$ cat src/rtl/frame_sequencer.sv
// Frame sequencer: runs a tiny 6502-subset program from ROM and issues TIA register writes,
// stalling on stores to the WSYNC address until RDY returns.
module frame_sequencer #(
  parameter int unsigned ADDR_WIDTH  = 14,
  parameter int unsigned BANK_BITS   = 10,
  parameter logic [5:0]  WSYNC_ADDR  = 6'h02,
  parameter int unsigned COUNT_WIDTH = 32
) (
  input  logic                   clock,
  input  logic                   reset,
  input  logic                   cyc_en,
  input  logic                   start,
  input  logic [ADDR_WIDTH:0]    rom_size,
  output logic [ADDR_WIDTH-1:0]  rom_addr,
  input  logic [7:0]             rom_data,
  input  logic                   rdy,
  output logic [5:0]             tia_a,
  output logic [7:0]             tia_d,
  output logic                   tia_rw,
  output logic                   busy,
  output logic                   done,
  output logic                   error,
  output logic [COUNT_WIDTH-1:0] cycle_count
);

  localparam int unsigned PC_W = ADDR_WIDTH + 1;
  localparam logic [PC_W:0] GRAN_ONE  = (PC_W+1)'(1) << BANK_BITS;
  localparam logic [PC_W:0] GRAN_MASK = GRAN_ONE - (PC_W+1)'(1);

  localparam logic [2:0] S_IDLE  = 3'd0;
  localparam logic [2:0] S_FETCH = 3'd1;
  localparam logic [2:0] S_WAIT  = 3'd2;
  localparam logic [2:0] S_EXEC  = 3'd3;
  localparam logic [2:0] S_WSYNC = 3'd4;
  localparam logic [2:0] S_DONE  = 3'd5;
  localparam logic [2:0] S_ERROR = 3'd6;

  localparam logic [7:0] OP_LDA = 8'hA9;
  localparam logic [7:0] OP_LDX = 8'hA2;
  localparam logic [7:0] OP_LDY = 8'hA0;
  localparam logic [7:0] OP_NOP = 8'hEA;
  localparam logic [7:0] OP_STA = 8'h85;
  localparam logic [7:0] OP_STX = 8'h86;
  localparam logic [7:0] OP_STY = 8'h84;
  localparam logic [7:0] OP_JMP = 8'h4C;

  logic [2:0]             state, state_nxt;
  logic [PC_W-1:0]        pc, pc_nxt;
  logic [7:0]             op, op_nxt;
  logic [7:0]             reg_a, reg_a_nxt;
  logic [7:0]             reg_x, reg_x_nxt;
  logic [7:0]             reg_y, reg_y_nxt;
  logic [5:0]             tia_a_nxt;
  logic [7:0]             tia_d_nxt;
  logic                   tia_rw_nxt;
  logic                   busy_nxt, done_nxt, error_nxt;
  logic [COUNT_WIDTH-1:0] cc_nxt;
  logic                   do_fetch;

  logic [PC_W:0]   pc_inc_w, pc_jmp_w;
  logic [PC_W-1:0] pc_inc, pc_jmp;
  logic            is_short, is_long;
  logic [7:0]      store_src;

  assign rom_addr = pc[ADDR_WIDTH-1:0];

  // pc arithmetic saturates instead of wrapping so a runaway program always lands in DONE
  assign pc_inc_w = {1'b0, pc} + (PC_W+1)'(1);
  assign pc_inc   = pc_inc_w[PC_W] ? '1 : pc_inc_w[PC_W-1:0];
  assign pc_jmp_w = ({1'b0, pc} + GRAN_MASK) & ~GRAN_MASK;
  assign pc_jmp   = pc_jmp_w[PC_W] ? '1 : pc_jmp_w[PC_W-1:0];

  assign is_short = (rom_data == OP_LDA) || (rom_data == OP_LDX) ||
                    (rom_data == OP_LDY) || (rom_data == OP_NOP);
  assign is_long  = (rom_data == OP_STA) || (rom_data == OP_STX) ||
                    (rom_data == OP_STY) || (rom_data == OP_JMP);

  assign store_src = (op == OP_STA) ? reg_a : ((op == OP_STX) ? reg_x : reg_y);

  // Next-state and next-output logic
  always_comb begin
    state_nxt  = state;
    pc_nxt     = pc;
    op_nxt     = op;
    reg_a_nxt  = reg_a;
    reg_x_nxt  = reg_x;
    reg_y_nxt  = reg_y;
    tia_a_nxt  = tia_a;
    tia_d_nxt  = tia_d;
    tia_rw_nxt = 1'b1;
    done_nxt   = done;
    error_nxt  = error;
    cc_nxt     = (busy && !(&cycle_count)) ? cycle_count + COUNT_WIDTH'(1) : cycle_count;
    do_fetch   = 1'b0;

    case (state)
      S_IDLE, S_DONE, S_ERROR: begin
        if (start) begin
          pc_nxt    = '0;
          cc_nxt    = '0;
          done_nxt  = 1'b0;
          error_nxt = 1'b0;
          state_nxt = S_FETCH;
        end
      end
      S_FETCH: do_fetch = 1'b1;
      S_WAIT:  state_nxt = S_EXEC;
      S_EXEC: begin
        state_nxt = S_FETCH;
        case (op)
          OP_LDA: begin reg_a_nxt = rom_data; pc_nxt = pc_inc; end
          OP_LDX: begin reg_x_nxt = rom_data; pc_nxt = pc_inc; end
          OP_LDY: begin reg_y_nxt = rom_data; pc_nxt = pc_inc; end
          OP_NOP: ;
          OP_JMP: pc_nxt = pc_jmp;
          OP_STA, OP_STX, OP_STY: begin
            tia_a_nxt  = rom_data[5:0];
            tia_d_nxt  = store_src;
            tia_rw_nxt = 1'b0;
            pc_nxt     = pc_inc;
            if (rom_data[5:0] == WSYNC_ADDR) state_nxt = S_WSYNC;
          end
          default: begin
            state_nxt = S_ERROR;
            error_nxt = 1'b1;
          end
        endcase
      end
      S_WSYNC: do_fetch = rdy;
      default: state_nxt = S_IDLE;
    endcase

    // Shared by FETCH and a released WSYNC stall
    if (do_fetch) begin
      if (pc >= rom_size) begin
        state_nxt = S_DONE;
        done_nxt  = 1'b1;
      end else begin
        op_nxt = rom_data;
        pc_nxt = pc_inc;
        if (is_short) begin
          state_nxt = S_EXEC;
        end else if (is_long) begin
          state_nxt = S_WAIT;
        end else begin
          state_nxt = S_ERROR;
          error_nxt = 1'b1;
        end
      end
    end

    busy_nxt = (state_nxt == S_FETCH) || (state_nxt == S_WAIT) ||
               (state_nxt == S_EXEC)  || (state_nxt == S_WSYNC);
  end

  always_ff @(posedge clock or posedge reset) begin
    if (reset) begin
      state       <= S_IDLE;
      pc          <= '0;
      op          <= '0;
      reg_a       <= '0;
      reg_x       <= '0;
      reg_y       <= '0;
      tia_a       <= 6'h3F;
      tia_d       <= '0;
      tia_rw      <= 1'b1;
      busy        <= 1'b0;
      done        <= 1'b0;
      error       <= 1'b0;
      cycle_count <= '0;
    end else if (cyc_en) begin
      state       <= state_nxt;
      pc          <= pc_nxt;
      op          <= op_nxt;
      reg_a       <= reg_a_nxt;
      reg_x       <= reg_x_nxt;
      reg_y       <= reg_y_nxt;
      tia_a       <= tia_a_nxt;
      tia_d       <= tia_d_nxt;
      tia_rw      <= tia_rw_nxt;
      busy        <= busy_nxt;
      done        <= done_nxt;
      error       <= error_nxt;
      cycle_count <= cc_nxt;
    end
  end

endmodule

$ cat config.mk
export PLATFORM = asap7
export DESIGN_NAME = frame_sequencer
export DESIGN_NICKNAME = d
export VERILOG_FILES = /design/src/rtl/frame_sequencer.sv
export SDC_FILE = /design/constraint.sdc
export NUM_CORES = 1
export LEC_CHECK = 0
export BUFFER_PORTS_ARGS = -buffer_cell BUFx2_ASAP7_75t_R
export CORE_UTILIZATION = 40
export CORNER = TC
export CTS_BUF_LIST = BUFx4_ASAP7_75t_R BUFx8_ASAP7_75t_R
export CTS_CLUSTER_DIAMETER = 20
export DETAILED_ROUTE_END_ITERATION = 16
export PLACE_DENSITY_LB_ADDON = 0.25
export SLEW_MARGIN = 20
export SYNTH_ARGS = -nofsm -noshare
export SYNTH_HDL_FRONTEND = slang
export SYNTH_SLANG_ARGS = --single-unit
$ cat constraint.sdc
# times in ps, capacitances in fF
create_clock -name clock -period 590 [get_ports clock]
set_input_delay 29.5 -clock clock [delete_from_list [all_inputs] [get_ports clock]]
set_output_delay 29.5 -clock clock [all_outputs]
set_load 2 [all_outputs]
Word level (Yosys, flattened, before mapping) --
Cells that the tools add are included. Widths: inputs -> output; s select.
Storage, ports and cells: bits in registers 100, bits in latches 0, bits in writable memories 0, bits in read-only memories 0, bits of input ports 28, logic and storage cells 103, memories kept 0
Cells by class: add/sub/neg operators 3, multipliers 0, div/mod/pow operators 0, magnitude comparators 1, equality and inequality tests 27, shifts and indexed selects 0, muxes and demuxes 34, bitwise gates (word level) 1, reductions and logical operators 24
Operator list (number):
- $eq 8x8->1 const B | 14
- $mux 32 | 3
- $mux 15 | 5
- $pmux 15 s2 | 2
- $add 32x1->32 const B | 1
- $reduce_and 32->1 | 1
- $mux 3 | 6
- $add 15x1->16 const B | 1
- $add 15x10->16 const B | 1
- $eq 8x7->1 const B | 2
- $mux 8 | 2
- $ge 15x15->1 | 1
- $reduce_and 3->1 | 5
- $eq 3x2->1 const B | 4
- $eq 3x3->1 const B | 4
- $mux 1 | 12
- $pmux 3 s4 | 1
- $logic_or 1x1->1 | 9
- $reduce_or 8->1 | 1
- $eq 3x1->1 const B | 2
- $eq 6x2->1 const B | 1
- $pmux 3 s2 | 1
- $reduce_or 3->1 | 2
- $reduce_or 6->1 | 1
- other kinds (7) | 8

Depth between registers and ports, before layout --
Gate-level depths: netlist of the first run.
word-level depth 12, depth in mapped cells 10, depth with buffers taken out 7

Worst setup path after synthesis of the first run --
No wires, ideal clock.
kind reg2reg, start point register cycle_count[2], end point register cycle_count[31], setup time 18.8 ps, data arrival time 351.0 ps, path slack 220.2 ps, cell stages (with the launch flop) 8, clock period less this slack 369.8 ps, cell sequence DFFASRHQNx1 -> OR4x1 -> OR3x1 -> OR4x1 -> OR5x1 -> OR4x1 -> OAI21x1 -> AND2x2
On the way: longest elaborated chain between the ends 6, elaborated cells between the ends (all ways) 7, those cells by class 1 x add/sub; 3 x mux; 3 x reduce/logical
RTL lines:
- from (decl) | line 23 | output logic [COUNT_WIDTH-1:0] cycle_count
- from (signal assigned) | line 184 | cycle_count <= cc_nxt;
- branches (longest 3 deep; another with $add 32x1->32)
- $mux 32 * | line 93 | cc_nxt = (busy && !(&cycle_count)) ? cycle_count + COUNT_WIDTH'(1) : cycle_count;
- $mux 32 | line 98 | if (start) begin
- $mux 32 * | line 96 | case (state)
Mark *: on every way between the ends. A chain may end at the register's enable or synchronous reset.

Worst setup path after layout of the first run --
start point register pc[13], end point register pc[11]
On the way: longest elaborated chain between the ends 6, elaborated cells between the ends (all ways) 9, those cells by class 2 x add/sub; 1 x order compare; 6 x mux
RTL lines:
- from (decl) | line 48 | logic [PC_W-1:0] pc, pc_nxt;
- from (signal assigned) | line 173 | pc <= pc_nxt;
- $add 15x10->16 or $add 15x1->16 (tied branches) | line 70, 68
- $mux 15, on equally long branches | line 71, 69
- $pmux 15 s2 | line 110 | case (op)
- $pmux 15 s2 | line 96
- $mux 15 | line 135 | if (pc >= rom_size) begin
- $mux 15 * | line 134 | if (do_fetch) begin
Every way passes the cells marked *; elsewhere a longest branch is shown, timed or not.

==> run metrics, run 1 <==
die area 305 µm²; Critical Path Source Type flop; Setup Skew 5.11 ps; hpwl dp 1450 µm; post-synthesis sequential area ratio 0.397; Cell variety after synth 36; crit-path max FO 15; reg-to-reg slack, setup 138 ps; synthesized area 95.5 µm²; Avg Inst Size Synth 0.131 µm²; Crit. End Element flop; final instance area 108 µm²; grt ovf 0; proportion of layout cells with a drive suffix above 1 0.316; Max transition margin 0.279; fraction of synthesized cell area taken by the top area cell type 0.397; WL per Instance 1.99 µm; post-CTS setup buffers 0; slowest cell on the critical path DFFASRHQNx1; Reg clk slew, reported paths 30 ps; Placed Instances 973; routed vias/inst 7.01; Die Y 17.5 µm; Req. time, crit path 654 ps; R2R depth 7; Die Width 17.5 µm; TNS Setup 0 ps; setup violators final 0; Max-Cap Viols 0; max incr delay on CP 101 ps; Synth area leaders DFFASRHQNx1 (40%), OA21x2 (6.2%), NAND2x1 (6.0%); RSZ-0062 raised after global routing no; Mapped Cells 728; part of the power in the clock network 0.138; count leader, synth DFFASRHQNx1; fin crit share 0.766; Synth async-reset ratio 1.00; IO Port Bufs 91; Primary FF master, synth DFFASRHQNx1; Psw 0.328 mW; CORE AREA 233 µm²; CTS buffer count 9; Area after DPL 106 µm²; Rows 56; R2R Path Start pc[13]; switching share of power 0.426; ant diodes 0; outcome finished, final reports clean; post-CTS sizing 0; nets 908; CTS tree done; via count of the first global-routing pass 6337; drt pass-1 iters 3; Area Growth Syn to Fin 13.0%; io pins 92; Peak VDD IR 2.01 mV; fmax 2210 MHz; first-pass GRT wire length 3190 µm; area leader, netlist DFFASRHQNx1; Tightest Hold Check Type in2async; critical path class reg2reg; routed via count 6992; CP dominant cell by count OR3x1; DRC 0; DR iter-0 viols 130; Worst-Skew Late Latency 68 ps; clk buf depth 2; Final ANT Viol Nets 0; Non-Filler Instances 997; Commonest cells post-synth DFFASRHQNx1 (100), INVx1 (97), NAND2x1 (66), AO21x1 (62), OA21x2 (58); clk root buf BUFx4; Pins Over Slew Limit 0; initial core utilization 0.410; final hold vios 0; worst-path cell chain XNOR2x2 > OR5x1 > OR3x1 > OR3x1 > AO21x1 > OA211x2 > OA22x2; gpl congestion 0.530; Combinational Power Share 0.484; sequential power share 0.378; PD cells 7150 nW/µm²; min Tclk post-route 452 ps; Yosys warnings 1; H-tree depth 3; pin count of the biggest net entering global routing 66; Leakage 80.4 nW; CTS sink count 100; FF+latch count, synth 100; hold_buf cts 8; RR Endpoint pc[11]; Data arrival, critical path 516 ps; total routed wirelength 1990 µm; Worst-Margin Slew 231 ps; Pint 0.443 mW; Overall Global Routing Usage 0.0795
==> state kept, by name (all words and copies together) (netlist names), 3 cells and up <==
| name | flops |
|---|---|
| cycle_count | 32 |
| pc | 15 |
| op | 8 |
| reg_a | 8 |
| reg_x | 8 |
| reg_y | 8 |
| tia_d | 8 |
| tia_a | 6 |
| state | 3 |
==> power groups by stage <==
stage	combinational (mW)	sequential, mW	clock [mW]
2_1_floorplan	0.368	0.255	0
3_3_place_gp	0.372	0.296	0
3_5_place_dp	0.372	0.297	0
4_1_cts	0.374	0.292	0.109
5_1_grt	0.393	0.297	0.114
6_report	0.373	0.292	0.106
==> worst max path at each step <==
stage / start / cells past startpoint / endpoint
2_1_floorplan: reset / 1 / tia_a[0]
3_3_place_gp: pc[13] / 7 / pc[11]
3_5_place_dp: pc[12] / 7 / pc[11]
4_1_cts: pc[13] / 7 / pc[11]
5_1_grt: pc[13] / 7 / pc[11]
6_report: pc[13] / 7 / pc[11]
==> critical path: cells and delay by family (launching register included) <==
family | cells | cell delay [ps]
AOI/OAI and AO/OA | 3 | 171
xor gates and xnor gates | 1 | 52
DFF | 1 | 101
and+or+nand+nor | 3 | 122
==> final cells by class <==
class / count / area, µm²
inverters: 97 / 4.27
clock buffers: 9 / 0.919
clock inverters: 7 / 0.816
tie cells: 100 / 4.37
repair buffers: 101 / 7.39
flip-flops and latches: 100 / 37.9
fillers: 1270 / 125
multi-input cells: 471 / 49.0
well taps: 112 / 3.27
==> placed cells by master (no fill, tap or decap), types with 5 or more instances in the layout <==
| master | count |
|---|---|
| AND2x2 | 39 |
| AND3x1 | 31 |
| AND4x1 | 11 |
| AND5x1 | 6 |
| AO21x1 | 62 |
| AO32x1 | 9 |
| AOI211x1 | 10 |
| AOI21x1 | 6 |
| BUFx2 | 99 |
| BUFx4 | 9 |
| DFFASRHQNx1 | 100 |
| INVx1 | 96 |
| NAND2x1 | 66 |
| NOR2x1 | 15 |
| OA211x2 | 12 |
| OA21x2 | 58 |
| OA22x2 | 5 |
| OAI21x1 | 17 |
| OR2x2 | 17 |
| OR3x1 | 33 |
| OR4x1 | 16 |
| OR5x1 | 9 |
| TIEHIx1 | 100 |
| XNOR2x2 | 18 |
==> logic make-up after synthesis <==
logic type	count (synthesis)	synth area share
simple gates	251	0.245
compound gates	194	0.225
buf+inv	156	0.0901
flops	100	0.397
xor+xnor	22	0.0372
fa+ha+maj	4	0.00550
other cells	1	0.000458
==> through the flow <==
step	utilization	worst slack (ps)	power, mW	hold WS, ps
global route	0.464	123	0.803	2.10
finish	0.464	138	0.772	2.10
detailed placement	0.454	143	0.669	66.7
floorplan	-	169	0.624	40.2
global placement	0.454	148	0.668	66.4
CTS	0.464	139	0.775	3.15
==> routing by layer <==
metal,vias to the layer above,GRT usage,routed length [µm]
M1,2668,-,-
M2,3896,0.201,835
M3,364,0.151,927
M4,64,0.0169,168
M5,0,0.0218,58
M6,0,0,0
M7,-,0,0
No activity file was read; power rests on OpenSTA's default activity.
==> run 2, diff against run 1 <==
==> constraint.sdc (replaced) <==
# times in ps, capacitances in fF
create_clock -name clock -period 410 [get_ports clock]
set_input_delay 20.5 -clock clock [delete_from_list [all_inputs] [get_ports clock]]
set_output_delay 20.5 -clock clock [all_outputs]
set_load 2 [all_outputs]
==> run metrics, run 2 (same netlist as run 1, synthesis figures left out) <==
outcome finished, final reports clean; Final Power 1.16 mW (+51%); Tightest Hold Check Type in2reg; clk root buf BUFx4; first-pass GRT wire length 3170 µm (-0.38%); die area 305 µm² (unchanged); io pins 92 (unchanged); proportion of layout cells with a drive suffix above 1 0.346 (+0.0296); Req. time, crit path 461 ps (-193 ps); Pins Over Slew Limit 0 (unchanged); crit-path max FO 5 (-10); hpwl dp 1480 µm (+2.4%); Area after DPL 108 µm² (+2.3%); Die Y 17.5 µm (unchanged); initial core utilization 0.410 (unchanged); drt pass-1 iters 4 (+1); Critical Path Source Type flop; Area Growth Syn to Fin 16.6%; clk buf depth 2 (unchanged); critical path class reg2reg; final instance area 111 µm² (+3.2%); PD cells 10400 nW/µm² (+46%); commonest non-fill, non-tap cell in the layout BUFx2; gpl congestion 0.562 (+6.1%); post-CTS sizing 0 (unchanged); Overall Global Routing Usage 0.0800 (+0.000447); TNS Setup 0 ps (unchanged); Peak VDD IR 2.85 mV (+41%); total routed wirelength 2010 µm (+1.1%); Die Width 17.5 µm (unchanged); most frequent cells in the layout BUFx2 (113), DFFASRHQNx1 (100), TIEHIx1 (100); Crit. End Element flop; Rows 56 (unchanged); CORE AREA 233 µm² (unchanged); setup violators final 0 (unchanged); Max-Cap Viols 0 (unchanged); Reg clk slew, reported paths 30 ps (about the same); hold_buf cts 21 (+13); DRC 0 (unchanged); IO Port Bufs 91 (unchanged); Largest register FFs 32 (unchanged); WL per Instance 1.94 µm (-2.8%); H-tree depth 3 (unchanged); pin count of the biggest net entering global routing 49 (-26%); Worst-Skew Late Latency 67 ps (about the same); Setup Skew 4.77 ps (-0.336 ps); Data arrival, critical path 438 ps (-77 ps); final hold vios 0 (unchanged); via count of the first global-routing pass 6452 (+1.8%); nets 948 (+4.4%); DR iter-0 viols 165 (+27%); CTS sink count 100 (unchanged); fin crit share 0.945 (+0.178); CTS tree done; largest registers cycle_count (32), pc (15); Final ANT Viol Nets 0 (unchanged); ant diodes 0 (unchanged); Max transition margin 0.447 (+0.168); grt ovf 0 (unchanged); CTS buffer count 9 (unchanged); post-CTS setup buffers 0 (unchanged); Leakage 85.6 nW (+6.5%); routed via count 7222 (+3.3%); min Tclk post-route 387 ps (-64.8 ps); RSZ-0062 raised after global routing no; Largest Register cycle_count; routed vias/inst 6.96 (-0.69%); fmax 2580 MHz (+17%); Worst-Margin Slew 177 ps (-53.8 ps)
## run 2: changes by cell type in the layout (fill, tap and decap cells not counted), moves of 2 or more
cell | previous run | this run
BUFx3 | 2 | 26
BUFx2 | 99 | 113
BUFx8 | 0 | 3
BUFx6f | 0 | 2
## run 2: final timing paths
| check | slack [ps] | start | endpoint | cells past startpoint |
|---|---|---|---|---|
| min in group asynchronous | 12 | reset | tia_d[5] | 4 |
| min | 9 | rom_data[7] | op[7] | 5 |
| max reg2reg | 23 | cycle_count[10] | cycle_count[31] | 7 |
| min reg2reg | 68 | reg_y[3] | reg_y[3] | 2 |
| max | 23 | cycle_count[10] | cycle_count[31] | 7 |
| max in group asynchronous | 281 | reset | pc[3] | 5 |
## run 2: area by class of cell
type	count	area [µm²]
Clock inverter	4	0.379
Fill cell	1283	121
Multi-Input combinational cell	471	49.0
Sequential cell	100	37.9
Clock buffer	12	1.44
Tap cell	112	3.27
Tie cell	100	4.37
Inverter	97	4.27
Timing Repair Buffer	141	10.8
## run 2: worst max-delay path: stages, from the launching register on
cell,delay (ps)
DFFASRHQNx1,71
OR2x2,30
OR5x1,61
OR4x1,55
OR5x1,62
OR4x1,54
OAI21x1,16
AND2x2,22
## run 2: report_power, final
part	internal (mW)	leakage, nW	switching (mW)
clock	0.0695	2.25	0.101
sequential	0.317	16.7	0.0636
combinational	0.302	66.6	0.310
total	0.689	85.6	0.475
## run 2: through the flow
stage          worst slack (ps)  hold slack, ps  cells   util
2_1_floorplan              40.2            31.2    827      -
3_3_place_gp               31.4            57.5    999  0.464
3_5_place_dp               26.9            57.8    999  0.464
4_1_cts                    22.2           0.715   1036  0.478
5_1_grt                    13.2            5.69   1037  0.479
6_report                   22.6            9.35   1037  0.479
## run 2: per-layer routing
| layer | vias to the layer above | GRT usage | wire length [µm] |
|---|---|---|---|
| M7 | - | 0 | 0 |
| M6 | 0 | 0 | 0 |
| M5 | 0 | 0.0228 | 63 |
| M4 | 62 | 0.0173 | 153 |
| M3 | 368 | 0.157 | 955 |
| M2 | 4042 | 0.195 | 838 |
| M1 | 2750 | - | - |
==> run 3, diff against run 2 <==
--- a/config.mk
+++ b/config.mk
@@ -12,6 +12,8 @@
 export CTS_CLUSTER_DIAMETER = 20
 export DETAILED_ROUTE_END_ITERATION = 16
 export PLACE_DENSITY_LB_ADDON = 0.25
+export REMOVE_ABC_BUFFERS = 1
+export SETUP_SLACK_MARGIN = 10.0
 export SLEW_MARGIN = 20
 export SYNTH_ARGS = -nofsm -noshare
 export SYNTH_HDL_FRONTEND = slang
==> run metrics, run 3 (same netlist as run 1, synthesis figures left out) <==
drt pass-1 iters 3 (-1); max incr delay on CP 71 ps (about the same); die area 305 µm² (unchanged); io pins 92 (unchanged); Worst Setup Slack post-DPL 30.4 ps (+3.52 ps); ant diodes 0 (unchanged); proportion of layout cells with a drive suffix above 1 0.344 (-0.00213); Leakage 85.5 nW (about the same); post-route setup slack 23.9 ps (+1.33 ps); routed vias/inst 6.92 (-0.70%); nets 945 (-0.32%); CTS tree done; Rows 56 (unchanged); Non-Filler Instances 1034 (-0.29%); WP buf/inv 0 (unchanged); Setup Skew 6.07 ps (+1.30 ps); PD cells 10400 nW/µm² (-0.59%); Largest register FFs 32 (unchanged); Worst-Margin Slew 198 ps (+20.5 ps); IO Port Bufs 91 (unchanged); first-pass GRT wire length 3140 µm (-1.1%); routed via count 7151 (-0.98%); CORE AREA 233 µm² (unchanged); gpl congestion 0.558 (-0.71%); CTS buffer count 9 (unchanged); final core occ 0.478 (-0.000564); CP top delay family simple AND/OR/NAND/NOR gates; Tightest Hold Check Type in2async; total routed wirelength 1990 µm (-1.1%); WL per Instance 1.92 µm (-0.81%); RSZ-0062 raised after global routing no; slowest cell on the critical path DFFASRHQNx1; post-CTS sizing 0 (unchanged); Max-Cap Viols 0 (unchanged); hold_buf cts 17 (-19%); Req. time, crit path 460 ps (about the same); post-CTS setup buffers 0 (unchanged); Pins Over Slew Limit 0 (unchanged); final hold vios 0 (unchanged); H-tree depth 3 (unchanged); via count of the first global-routing pass 6437 (-0.23%); Final Power 1.16 mW (-0.71%); Largest Register cycle_count; critical path class reg2reg; clk root buf BUFx4; fin crit share 0.942 (-0.00325); Worst-Skew Late Latency 68 ps (about the same); Data arrival, critical path 436 ps (-2 ps); Die Y 17.5 µm (unchanged); initial core utilization 0.410 (unchanged); CTS sink count 100 (unchanged); pin count of the biggest net entering global routing 59 (+20%); grt ovf 0 (unchanged); fmax 2590 MHz (+0.35%); hpwl dp 1440 µm (-3.3%); Critical Path Source Type flop; Area Growth Syn to Fin 16.5%; Die Width 17.5 µm (unchanged); min Tclk post-route 386 ps (-1.33 ps); Max transition margin 0.383 (-0.0640); DR iter-0 viols 154 (-6.7%); largest registers cycle_count (32), pc (15); DRC 0 (unchanged); clk buf depth 2 (unchanged); setup violators final 0 (unchanged); Crit. End Element flop; Reg clk slew, reported paths 30 ps (about the same); outcome finished, final reports clean; crit-path max FO 5 (unchanged); Placed Instances 1001 (+0.20%); Peak VDD IR 3.43 mV (+21%); Overall Global Routing Usage 0.0783 (-0.00165); Final ANT Viol Nets 0 (unchanged); commonest non-fill, non-tap cell in the layout BUFx2; worst-path cell chain OR2x2 > OR5x1 > OR4x1 > OR5x1 > OR4x1 > OAI21x1 > AND2x2; most frequent cells in the layout BUFx2 (108), DFFASRHQNx1 (100), TIEHIx1 (100)
==> run 3: cell types whose count changed in the layout (fill, tap and decap cells not counted) <==
cell          delta
BUFx8            -2
INVx3            +1
INVx6            -1
CKINVDCx6p67     +1
INVx5            +1
BUFx2            -5
BUFx3            +2
==> run 3: power breakdown <==
part,total (mW),internal (mW),leakage [nW],switching [mW]
combinational,0.609,0.303,66.8,0.306
clock,0.163,0.0565,2.00,0.106
sequential,0.384,0.317,16.7,0.0665
==> run 3: layout make-up <==
cell class | instances | area (µm²)
clock buffer | 10 | 1.09
clock inverter | 6 | 0.787
fill | 1313 | 121
inverter | 97 | 4.27
multi-input combinational | 471 | 49.0
sequential | 100 | 37.9
tap | 112 | 3.27
tie | 100 | 4.37
timing repair buffer | 138 | 10.6
==> run 3: metrics by stage <==
| step | hold WS, ps | TNS [ps] | area [µm²] |
|---|---|---|---|
| 4_1_cts | 4.64 | 0 | 111 |
| 6_report | 3.53 | 0 | 111 |
| 2_1_floorplan | 16.9 | -18.2 | 95.5 |
| 5_1_grt | 3.11 | 0 | 111 |
| 3_3_place_gp | 58.1 | 0 | 108 |
| 3_5_place_dp | 58.6 | 0 | 108 |
==> run 3: final timing paths <==
kind	from	endpoint	slack (ps)	cells past startpoint
min in group clock	rom_data[4]	op[4]	8	5
worst max-delay path	cycle_count[10]	cycle_count[31]	24	7
max in group asynchronous	reset	pc[2]	284	4
worst max register to register	cycle_count[10]	cycle_count[31]	24	7
worst min-delay path	reset	cycle_count[28]	4	3
worst min register to register	done	done	67	2
==> run 3: layer usage <==
| metal | routed length, µm | GRT usage | up-vias |
|---|---|---|---|
| M4 | 169 | 0.0152 | 67 |
| M1 | - | - | 2744 |
| M7 | 0 | 0 | - |
| M5 | 58 | 0.0210 | 0 |
| M2 | 803 | 0.191 | 3977 |
| M6 | 0 | 0 | 0 |
| M3 | 957 | 0.156 | 363 |
==> run 3: worst reg2reg max path: cells and delay by family, from the launching register on <==
| kind | cells | stage delay, ps |
|---|---|---|
| flops | 1 | 71 |
| compound gates | 1 | 17 |
| simple gates | 6 | 283 |
